File: src/rtl/puf_rng_word_collector.sv
// Von Neumann debiaser and 64-bit word packer for the ring-oscillator race bits,
// with a sticky repetition-count health test that latches on a stuck source.
module puf_rng_word_collector #(
    parameter int WORD_W    = 64,
    parameter int REP_LIMIT = 32,
    parameter int DROP_W    = 16
) (
    input  logic              clock,
    input  logic              reset,
    input  logic              enable,
    input  logic              raw_bit,
    input  logic              raw_valid,
    output logic [WORD_W-1:0] word_out,
    output logic              word_valid,
    input  logic              word_ready,
    output logic [6:0]        fill_cnt,
    output logic [DROP_W-1:0] drop_cnt,
    output logic              health_fail
);

    typedef enum logic [1:0] {IDLE, FILL, HOLD, FAIL} state_t;

    state_t     state;
    logic       phase_b;
    logic       first_bit;
    logic       last_bit;
    logic [7:0] run_cnt;

    logic       sample;
    logic [7:0] run_next;
    logic       trip;
    logic       corr_valid;
    logic       handshake;

    // Raw bits only count while collecting; a FILL cycle with enable low is a pure exit.
    assign sample     = raw_valid && (((state == FILL) && enable) || (state == HOLD));
    assign run_next   = ((run_cnt == 8'd0) || (raw_bit != last_bit)) ? 8'd1 : run_cnt + 8'd1;
    assign trip       = sample && (run_next == 8'(REP_LIMIT));
    assign corr_valid = sample && phase_b && (raw_bit != first_bit);
    assign handshake  = (state == HOLD) && word_ready;

    // NOTE: all state is registered with non-blocking assignments so every branch
    // below sees the values from before this edge, regardless of statement order.
    always_ff @(posedge clock) begin
        if (reset) begin
            state       <= IDLE;
            word_out    <= '0;
            word_valid  <= 1'b0;
            fill_cnt    <= '0;
            drop_cnt    <= '0;
            health_fail <= 1'b0;
            phase_b     <= 1'b0;
            first_bit   <= 1'b0;
            last_bit    <= 1'b0;
            run_cnt     <= '0;
        end else begin
            case (state)
                IDLE: begin
                    phase_b <= 1'b0;
                    run_cnt <= '0;
                    if (enable && !health_fail)
                        state <= FILL;
                end
                FILL, HOLD: begin
                    if ((state == FILL) && !enable) begin
                        state   <= IDLE;
                        phase_b <= 1'b0;
                        run_cnt <= '0;
                    end else if (trip) begin
                        // A held word is withdrawn; everything else freezes.
                        state       <= FAIL;
                        health_fail <= 1'b1;
                        word_valid  <= 1'b0;
                        run_cnt     <= run_next;
                    end else begin
                        if (sample) begin
                            run_cnt  <= run_next;
                            last_bit <= raw_bit;
                            phase_b  <= !phase_b;
                            if (!phase_b)
                                first_bit <= raw_bit;
                        end
                        if (corr_valid) begin
                            if (state == FILL) begin
                                word_out <= {word_out[WORD_W-2:0], first_bit};
                                fill_cnt <= fill_cnt + 7'd1;
                                if (fill_cnt == 7'(WORD_W - 1)) begin
                                    word_valid <= 1'b1;
                                    state      <= HOLD;
                                end
                            end else if (!(&drop_cnt)) begin
                                drop_cnt <= drop_cnt + 1'b1;
                            end
                        end
                        if (handshake) begin
                            word_valid <= 1'b0;
                            fill_cnt   <= '0;
                            state      <= enable ? FILL : IDLE;
                        end
                    end
                end
                FAIL: state <= FAIL;
                default: state <= IDLE;
            endcase
        end
    end

endmodule

File: config.mk
export PLATFORM = asap7
export DESIGN_NAME = puf_rng_word_collector
export DESIGN_NICKNAME = d
export VERILOG_FILES = /design/src/rtl/puf_rng_word_collector.sv
export SDC_FILE = /design/constraint.sdc
export NUM_CORES = 1
export LEC_CHECK = 0
export BUFFER_PORTS_ARGS = -buffer_cell BUFx2_ASAP7_75t_R
export CORE_ASPECT_RATIO = 2
export CORE_MARGIN = 0.75
export CORE_UTILIZATION = 40
export CORNER = TC
export CTS_CLUSTER_DIAMETER = 50
export DETAILED_ROUTE_END_ITERATION = 7
export SYNTH_ARGS = -nofsm -noshare
export SYNTH_HDL_FRONTEND = slang
export SYNTH_SLANG_ARGS = --single-unit
File: constraint.sdc
# times in ps, capacitances in fF
create_clock -name clock -period 400 [get_ports clock]
set_input_delay 20 -clock clock [delete_from_list [all_inputs] [get_ports clock]]
set_output_delay 20 -clock clock [all_outputs]
set_load 1 [all_outputs]
== After elaboration in Yosys (flattened, before gate mapping) ==
Cells that the tools add are included.
Storage, ports and cells
  bits in latches: 0
  memory bits (writable): 0
  memories: 0
  bits in read-only memories: 0
  logic and storage cells: 91
  flip-flop bits (word level): 102
Cells by class
  mux-type cells: 26
  reductions and logical operators: 33
  order comparisons: 0
  add/subtract/negate cells: 3
  bitwise operators: 5
  divide/modulo/power cells: 0
  shift operators: 0
  equality and inequality tests: 14
  multiply operators: 0
Operators with widths (number)
  two-way mux 8 bit: 4
  two-way mux 7 bit: 3
  AND reduction 5 bit: 4
  adder 16 x 1 -> 16 bit, second input constant: 1
  one-hot mux 8 bit (2 select lines): 1
  AND reduction 16 bit: 1
  != test 5 bit, second input constant: 3
  two-way mux 2 bit: 7
  two-way mux 1 bit: 9
  nonzero test 3 bit: 3
  adder 8 x 1 -> 8 bit, second input constant: 1
  equality test 8 x 6 -> 1 bit, second input constant: 1
  logical AND 1 bit: 8
  logical NOT 8 bit: 1
  AND reduction 4 bit: 2
  adder 7 x 1 -> 7 bit, second input constant: 1
  equality test 7 x 6 -> 1 bit, second input constant: 1
  != test 3 bit, second input constant: 2
  one-hot mux 2 bit (3 select lines): 1
  AND reduction 3 bit: 2
  AND reduction 6 bit: 1
  nonzero test 2 bit: 3
  inverter 1 bit: 5
  equality test 2 bit, second input constant: 2
  10 further kinds: 14

== Longest topological paths before layout ==
Gate-level depths: netlist of the first run.
  depth after elaboration: 11
  gate-level depth with buffers: 8
  depth with buffers taken out: 6

== Worst setup path after synthesis of the first run ==
Ideal clock, no wire load.
  path type: flip-flop to flip-flop
  from: reg drop_cnt[0]
  to: reg drop_cnt[9]
  period minus slack after synthesis: 312.4 ps
  path buffers: 0
  data arrival time: 292.3 ps
  slack: 87.6 ps
  stages on the path, launching flop included: 7
  cell sequence: DFFHQNx1 -> OR4x2 -> OR4x1 -> OR3x2 -> AND3x2 -> NAND2x1 -> AND3x2
On the way
  word-level cells in the longest chain between the ends: 3
Ends and longest elaborated chain
  start: declaration: line 17  | output logic [DROP_W-1:0] drop_cnt,
  start signal: assignment: line 92  | drop_cnt <= drop_cnt + 1'b1;
  parallel branches: the longest is 3 deep, another holds adder 16 x 1 -> 16 bit
Parallel ways; which one is timed is not known.
A chain may end at the register's enable or synchronous reset.

== Final worst setup path of the first run ==
  from: reg run_cnt[2]
  to: reg fill_cnt[3]
On the way
  word-level cells in the longest chain between the ends: 7
Ends and longest elaborated chain
  start: declaration: line 27  | logic [7:0] run_cnt;
  start signal: assignment: line 74  | run_cnt <= run_next;
  start signal: assignment: line 77  | run_cnt <= run_next;
  parallel branches: the longest is 2 deep, another holds adder 8 x 1 -> 8 bit
  two-way mux 8 bit (*): line 37  | assign run_next = ((run_cnt == 8'd0) || (raw_bit != last_bit)) ? 8'd1 : run_cnt + 8'd1;
  equality test 8 x 6 -> 1 bit (*): line 38  | assign trip = sample && (run_next == 8'(REP_LIMIT));
  logical AND 1 bit (*): line 38
  inverter 1 bit (no line) (*)
  AND reduction 5 bit (no line) (*)
  end signal: assignment: line 86  | fill_cnt <= fill_cnt + 7'd1;
  end: declaration: line 16  | output logic [6:0] fill_cnt,
Every way passes the cells marked *.

==> results.ini, run 1 <==
[route]
antenna_left = 0
drt_first_pass_iters = 4
routed_wl_mm = 1.391
routedWlPerCell_um = 1.825
viasPerCell = 6.539
drtIter0Drc = 151
route.detailed.drc = 0
vias = 4983

[timing]
min_period_ps = 357.0
clock.fmax_mhz = 2801
slew_violations = 0
finalSetupTns_ps = 0
finalHoldViolCount = 0
fin_crit_sh_pct = 89.24
fin_worst_skew_ps = 5.459
rsz0062_at_grt = false
holdWs_ps = 3.555
worst_pin_slew_ps = 204.3
setup_viol = 0
slew_headroom_pct = 36.15

[power]
p_leak_nw = 82.79
p_per_area_nw_per_um2 = 7013
peakVddDrop_mv = 3.106

[setup_path]
rrSetupSlack_ps = 43
crit_end = fill_cnt[3]
arrival_ps = 422
end_kind = flop
worstSetupPathType = flop to flop
rr_endpoint = fill_cnt[3]
r2r_cells = 7
worstPathMaxFanout = 33
startpoint = run_cnt[2]
required_ps = 465
r2r_start = run_cnt[2]
cp-start-kind = flop

[synthesis]
synth_simple_gate_area_share_pct = 14.56
synth_top_flop_cell = DFFHQNx1
synth-seq-area-share_pct = 43.11
synthesis.nets = 547
synthAdderAreaFrac_pct = 0
synth_xor_area_share_pct = 1.437
syn_inst = 541
synth_comb_area_leader = compound AO/OA/AOI/OAI gates
async_flop_share_pct = 0
synth_area_per_cell_um2 = 0.1275
ys_ff_latch = 102
synth_compound_area_share_pct = 29.86
synth_cell_types = 38
yosysWarnings = 1
netlist_area_um2 = 68.99

[clock_network]
numCtsBuffers = 9
htree_levels = 3
path_clk_slew_ps = 29
cts_sinks = 102
cts_root_buf = BUFx4
clk_latency_ps = 67
ctsLongestPathBuffers = 2
cts_tree = built

[global_route]
grt_max_degree = 65
grt_pass1_vias = 4741
overflow = 0
grtUsageTotal_pct = 7.993
grt_pass1_wl_mm = 2.234

[finish]
areaGrowthSynthToFinish_pct = 15.74
fill_cells = 901
drive_above_1_share_pct = 37.70
final_util_pct = 47.10
final_cell_mix = INVx1, DFFHQNx1, BUFx2
fin_nets = 628
antenna_cells = 0
final_area_um2 = 79.85

[floorplan]
coreArea_um2 = 169.5
dieArea_um2 = 216.5
die_x_um = 10.79
ios = 95
start_util_pct = 40.70
die_h_um = 20.07
placementRows = 68

[run]
max-cap-violations = 0

[status]
status = finished clean

[worst_hold_path]
min_path_type = primary input to flop

[placement]
dpl_cell_area_um2 = 77.48
gp_congestion = 0.5370
io_buffers = 94
post-dp-hpwl_mm = 1.001

power breakdown:
group | total [mW] | leakage [nW] | switching (mW) | internal, mW
logic | 0.0479 | 57.5 | 0.0278 | 0.0200
registers | 0.311 | 22.3 | 0.00444 | 0.306
clock network | 0.202 | 2.92 | 0.103 | 0.0986
worst min-delay path by stage:
stage,from,endpoint,slack [ps],cells after the start
2_1_floorplan,raw_bit,first_bit,39,1
3_3_place_gp,fill_cnt[5],fill_cnt[5],54,1
3_5_place_dp,fill_cnt[5],fill_cnt[5],55,1
4_1_cts,raw_bit,last_bit,3,3
5_1_grt,raw_bit,first_bit,0.5,3
6_report,reset,fill_cnt[6],4,3
layout make-up:
class	instances	area (µm²)	share of cell area, %
clock buffer	12	1.910	2.392
sequential	102	29.74	37.25
tap	136	3.966	4.966
clock inverter	3	0.2479	0.3104
timing repair buffer	105	7.829	9.805
multi-input combinational	301	31.64	39.62
inverter	103	4.520	5.660
through the flow:
stage	worst slack (ps)	power, mW	cells
CTS	42.30	0.5635	762
finish	43.03	0.5600	762
global route	32.69	0.5729	762
floorplan	87.56	0.3660	541
global placement	53.06	0.3710	744
detailed placement	47.80	0.3716	744
Yosys cell counts, types with 3 or more instances:
cell	count	share of area (%)
INVx1	103	6.5
DFFHQNx1	102	43
AO21x1	83	11
OA211x2	70	12
OR3x1	20	2.5
BUFx2	19	2.0
NAND2x1	14	1.8
OA21x2	13	1.9
AND3x1	11	1.4
AOI21x1	11	1.9
AND2x2	9	1.1
BUFx3	8	1.0
NOR2x1	8	1.0
OAI21x1	8	1.4
AND4x1	7	1.0
BUFx4f	5	0.85
OR2x2	5	0.63
OR4x1	5	0.74
AND3x2	4	0.59
AOI211x1	4	1.0
NOR3x1	4	0.93
BUFx6f	3	0.63
XNOR2x2	3	0.70
logic make-up after synthesis:
logic type / count (synthesis)
buffers and inverters: 138
DFF: 102
and+or+nand+nor: 100
AOI/OAI and AO/OA: 195
xor gates and xnor gates: 6
metal layers:
metal / wire length [µm] / part of all wire, % / track usage [%] / vias to the layer above
M1: - / - / - / 2005
M2: 483 / 35 / 15.69 / 2682
M3: 767 / 55 / 17.73 / 230
M4: 78 / 5.6 / 1.635 / 64
M5: 61 / 4.4 / 3.419 / 2
M6: 0 / 0 / 0 / 0
M7: 0 / 0 / 0 / -
state kept, by name, indices dropped and copies added, names as in the netlist:
register	flops
word_out	64
drop_cnt	16
run_cnt	8
fill_cnt	7
state	2
first_bit	1
health_fail	1
last_bit	1
phase_b	1
word_valid	1
worst max-delay path, stage by stage, from the launching register on:
cell and delay [ps]:
DFFHQNx1 69, OR3x1 41, OR5x1 55, AO211x2 43, BUFx3 53, AND2x4 37
AO32x1 30, AO21x1 23
repair_timing:
action / in CTS / in global routing
resized for setup: 0 / 0
endpoints found under the hold margin: 5 / 0
hold buffers: 3 / 0
setup buffers: 0 / 0
(Power assumes the default switching activity.)
==> run 2: changes to the inputs <==
--- a/config.mk
+++ b/config.mk
@@ -6,6 +6,7 @@
 export NUM_CORES = 1
 export LEC_CHECK = 0
 export BUFFER_PORTS_ARGS = -buffer_cell BUFx2_ASAP7_75t_R
+export CAP_MARGIN = 30
 export CORE_ASPECT_RATIO = 2
 export CORE_MARGIN = 0.75
 export CORE_UTILIZATION = 40
==> constraint.sdc (replaced) <==
# times in ps, capacitances in fF
create_clock -name clock -period 400 [get_ports clock]
set_input_delay 60 -clock clock [delete_from_list [all_inputs] [get_ports clock]]
set_output_delay 60 -clock clock [all_outputs]
set_load 1 [all_outputs]
==> results.ini, run 2 (synthesis results as in run 1) <==
[floorplan]
die_x_um = 10.79
dieArea_um2 = 216.5
placementRows = 68
die_h_um = 20.07
ios = 95
coreArea_um2 = 169.5
start_util_pct = 40.70

[setup_path]
r2r_start = run_cnt[2]
worstPathMaxFanout = 38
rrSetupSlack_ps = 53
cpMaxStageDelayCell = DFFHQNx1
r2r_cells = 6
cp-start-kind = flop
worstSetupPathType = flop to flop
required_ps = 463
crit_chain = OR3x1 -> OR5x1 -> AO211x2 -> BUFx3 -> AO21x1 -> OA211x2
end_kind = flop
cp.buffers_inverters = 1
max_stage_delay_ps = 70
cp.depth = 6
rr_endpoint = word_out[49]
arrival_ps = 410
crit_family = compound AO/OA/AOI/OAI gates

[power]
peakVddDrop_mv = 2.553
p_seq_share_pct = 58.8
combPwrFrac_pct = 9.0
clkPwrFrac_pct = 32.2
p_leak_nw = 82.09
switchingPower_mw = 0.1294
p_per_area_nw_per_um2 = 6663
switching_share_pct = 24.50
p_int_mw = 0.3989

[finish]
fill_cells = 930
antenna_cells = 0
largestRegisters = word_out x64, drop_cnt x16, run_cnt x8
drive_above_1_share_pct = 37.40
largest_reg_flops = 64
final_area_um2 = 79.30
fin_nets = 625
areaGrowthSynthToFinish_pct = 14.94
top_register = word_out
final_cell_mix = INVx1, DFFHQNx1, BUFx2

[placement]
io_buffers = 94
gp_congestion = 0.5409
dpl_cell_area_um2 = 77.59
post-dp-hpwl_mm = 1.009

[route]
drtIter0Drc = 154
dr_wl_m4_um = 86
vias = 5000
routedWlPerCell_um = 1.826
routed_wl_mm = 1.386
route.detailed.drc = 0
drt_first_pass_iters = 4
antenna_left = 0
wl_m3_um = 772
m2_length_um = 473
viasPerCell = 6.588

[run]
max-cap-violations = 0

[clock_network]
ctsLongestPathBuffers = 2
cts_root_buf = BUFx4
cts_setup_buffers = 0
cts_sinks = 102
numCtsBuffers = 9
path_clk_slew_ps = 29
cts_tree = built
clk_latency_ps = 66
cts_hold_buffers = 0
cts_resized = 0
htree_levels = 3

[worst_hold_path]
hold_start = raw_bit
whs_path_depth = 2
hold-path-endpoint = last_bit
min_path_type = primary input to flop

[global_route]
overflow = 0
grt_pass1_wl_mm = 2.228
grtUsageTotal_pct = 7.926
grt_max_degree = 65
grt_pass1_vias = 4820

[timing]
fin_crit_sh_pct = 86.78
fin_worst_skew_ps = 4.598
finalSetupTns_ps = 0
worst_pin_slew_ps = 99.51
min_period_ps = 347.1
clock.fmax_mhz = 2881
slew_headroom_pct = 68.90
setup_viol = 0
rsz0062_at_grt = false
slew_violations = 0
finalHoldViolCount = 0

[status]
status = finished clean

==> run 2: how the worst max path moves through the flow <==
stage,from,end,slack [ps]
floorplan,drop_cnt[0],drop_cnt[9],88
global placement,raw_bit,word_out[43],53
detailed placement,raw_bit,word_out[44],50
CTS,run_cnt[2],word_out[54],59
global route,run_cnt[2],word_out[43],45
finish,run_cnt[2],word_out[49],53
==> run 2: metrics by stage <==
stage | std cells | power, mW | hold slack, ps | worst slack [ps] | util (%)
final | 759 | 0.5284 | 28.97 | 52.89 | 46.78
after global routing | 759 | 0.5412 | 25.41 | 44.92 | 46.78
after CTS | 759 | 0.5308 | 27.23 | 58.51 | 46.78
after detailed placement | 744 | 0.3717 | 55.17 | 49.94 | 45.77
after global placement | 744 | 0.3712 | 54.49 | 53.04 | 45.77
after floorplan | 541 | 0.3660 | 52.96 | 87.56 | -
==> run 2: cell type report <==
| cell class | instances | area, µm² | share of cell area [%] |
|---|---|---|---|
| clock buffer | 13 | 1.560 | 1.967 |
| sequential | 102 | 29.74 | 37.51 |
| timing repair buffer | 102 | 7.727 | 9.744 |
| inverter | 103 | 4.520 | 5.700 |
| multi-input combinational | 301 | 31.64 | 39.90 |
| tap | 136 | 3.966 | 5.001 |
| clock inverter | 2 | 0.1458 | 0.1839 |
==> run 2: routing by layer <==
metal  part of all wire, %  global-route usage, %
M7                       0                      0
M6                       0                      0
M5                     3.8                  2.973
M4                     6.2                  1.770
M3                      56                  18.02
M2                      34                  15.22
==> run 2: power groups by stage <==
| stage | Sequential, mW | Combinational [mW] | Clock [mW] |
|---|---|---|---|
| after CTS | 0.311 | 0.0476 | 0.173 |
| after global routing | 0.311 | 0.0498 | 0.181 |
| final | 0.311 | 0.0475 | 0.170 |
| after floorplan | 0.322 | 0.0442 | 0 |
| after detailed placement | 0.324 | 0.0475 | 0 |
| after global placement | 0.324 | 0.0471 | 0 |
==> run 3: changes to the inputs <==
--- a/config.mk
+++ b/config.mk
@@ -13,6 +13,7 @@
 export CORNER = TC
 export CTS_CLUSTER_DIAMETER = 50
 export DETAILED_ROUTE_END_ITERATION = 7
+export REMOVE_ABC_BUFFERS = 1
 export SYNTH_ARGS = -nofsm -noshare
 export SYNTH_HDL_FRONTEND = slang
 export SYNTH_SLANG_ARGS = --single-unit
==> results.ini, run 3 (synthesis results as in run 1) <==
[placement]
dp_slack_ps = 35.48
io_buffers = 94
dp_cells = 746
dpl_cell_area_um2 = 77.77
post-dp-hpwl_mm = 1.050
gp_congestion = 0.5203

[timing]
setup_viol = 0
finalHoldViolCount = 0
rsz0062_at_grt = false
slew_headroom_pct = 67.18
fin_worst_skew_ps = 4.622
finalWorstSetupSlack_ps = 42.13
min_period_ps = 357.9
slew_violations = 0
fin_crit_sh_pct = 89.47
worst_pin_slew_ps = 105.0
finalSetupTns_ps = 0
clock.fmax_mhz = 2794

[floorplan]
die_x_um = 10.79
start_util_pct = 40.70
coreArea_um2 = 169.5
dieArea_um2 = 216.5
placementRows = 68
ios = 95
die_h_um = 20.07

[setup_path]
worstPathMaxFanout = 50
crit_family = simple AND/OR/NAND/NOR gates
required_ps = 455
cpMaxStageDelayCell = DFFHQNx1
crit_chain = OR3x1 -> OR5x1 -> AO211x2 -> NAND2x1 -> BUFx6f -> OA211x2
cp-start-kind = flop
worstSetupPathType = flop to flop
end_kind = flop
max_stage_delay_ps = 72
cp.buffers_inverters = 1
arrival_ps = 413

[finish]
areaGrowthSynthToFinish_pct = 15.66
antenna_cells = 0
final_util_pct = 47.07
final_area_um2 = 79.80
fin_nets = 627
largestRegisters = word_out x64, drop_cnt x16, run_cnt x8
drive_above_1_share_pct = 37.70
largest_reg_flops = 64
finalNonFillerCells = 762
final_cell_mix = INVx1, DFFHQNx1, BUFx2
fill_cells = 903
top_register = word_out

[route]
routed_wl_mm = 1.437
highest_layer = M5
dr_wl_m4_um = 110
drtIter0Drc = 155
vias = 5025
wl_m3_um = 783
route.detailed.drc = 0
drt_first_pass_iters = 3
antenna_left = 0
viasPerCell = 6.594
m2_length_um = 491
routedWlPerCell_um = 1.886

[status]
status = finished clean

[power]
p_leak_nw = 82.65
peakVddDrop_mv = 2.223
p_per_area_nw_per_um2 = 6730

[clock_network]
cts_root_buf = BUFx4
cts_sinks = 102
ctsLongestPathBuffers = 2
cts_tree = built
clk_latency_ps = 67
cts_resized = 0
numCtsBuffers = 9
cts_setup_buffers = 0
cts_hold_buffers = 0
path_clk_slew_ps = 30
htree_levels = 3

[global_route]
grt_pass1_vias = 4775
grtUsageTotal_pct = 8.288
overflow = 0
grt_pass1_wl_mm = 2.301
grt_max_degree = 51

[run]
max-cap-violations = 0

[worst_hold_path]
min_path_type = primary input to flop

[run 3: changes by cell type in the layout (fill, tap and decap cells not counted), sizes merged]
cell | previous run | this run
BUF | 115 | 117
CKINVDC | 0 | 1
[run 3: final cells by class]
type,count,area [µm²],share of cell area [%]
sequential,102,29.74,37.27
timing repair buffer,104,7.902,9.903
multi-input combinational,301,31.64,39.65
tap,136,3.966,4.970
clock inverter,3,0.4666,0.5847
inverter,103,4.520,5.664
clock buffer,13,1.560,1.955
[run 3: final timing paths]
| check | start | end | slack, ps | cells after the start |
|---|---|---|---|---|
| max | run_cnt[2] | word_out[18] | 42 | 6 |
| min | raw_bit | last_bit | 28 | 2 |
| max reg2reg | run_cnt[2] | word_out[18] | 42 | 6 |
| min reg2reg | fill_cnt[5] | fill_cnt[5] | 57 | 1 |
[run 3: stage by stage]
step           power [mW]  hold slack [ps]
2_1_floorplan      0.3605            52.96
3_3_place_gp       0.3719            54.22
3_5_place_dp       0.3722            56.86
4_1_cts            0.5386            26.03
5_1_grt            0.5503            24.13
6_report           0.5370            28.15
[run 3: report_power, final]
part | internal (mW) | switching, mW
sequential | 0.306 | 0.00437
combinational | 0.0198 | 0.0282
clock | 0.0746 | 0.104
total | 0.401 | 0.136
[run 3: metal layers]
| metal | vias to the layer above | track usage [%] |
|---|---|---|
| M7 | - | 0 |
| M6 | 0 | 0 |
| M5 | 0 | 2.806 |
| M4 | 57 | 2.520 |
| M3 | 237 | 18.17 |
| M2 | 2726 | 16.49 |
| M1 | 2005 | - |
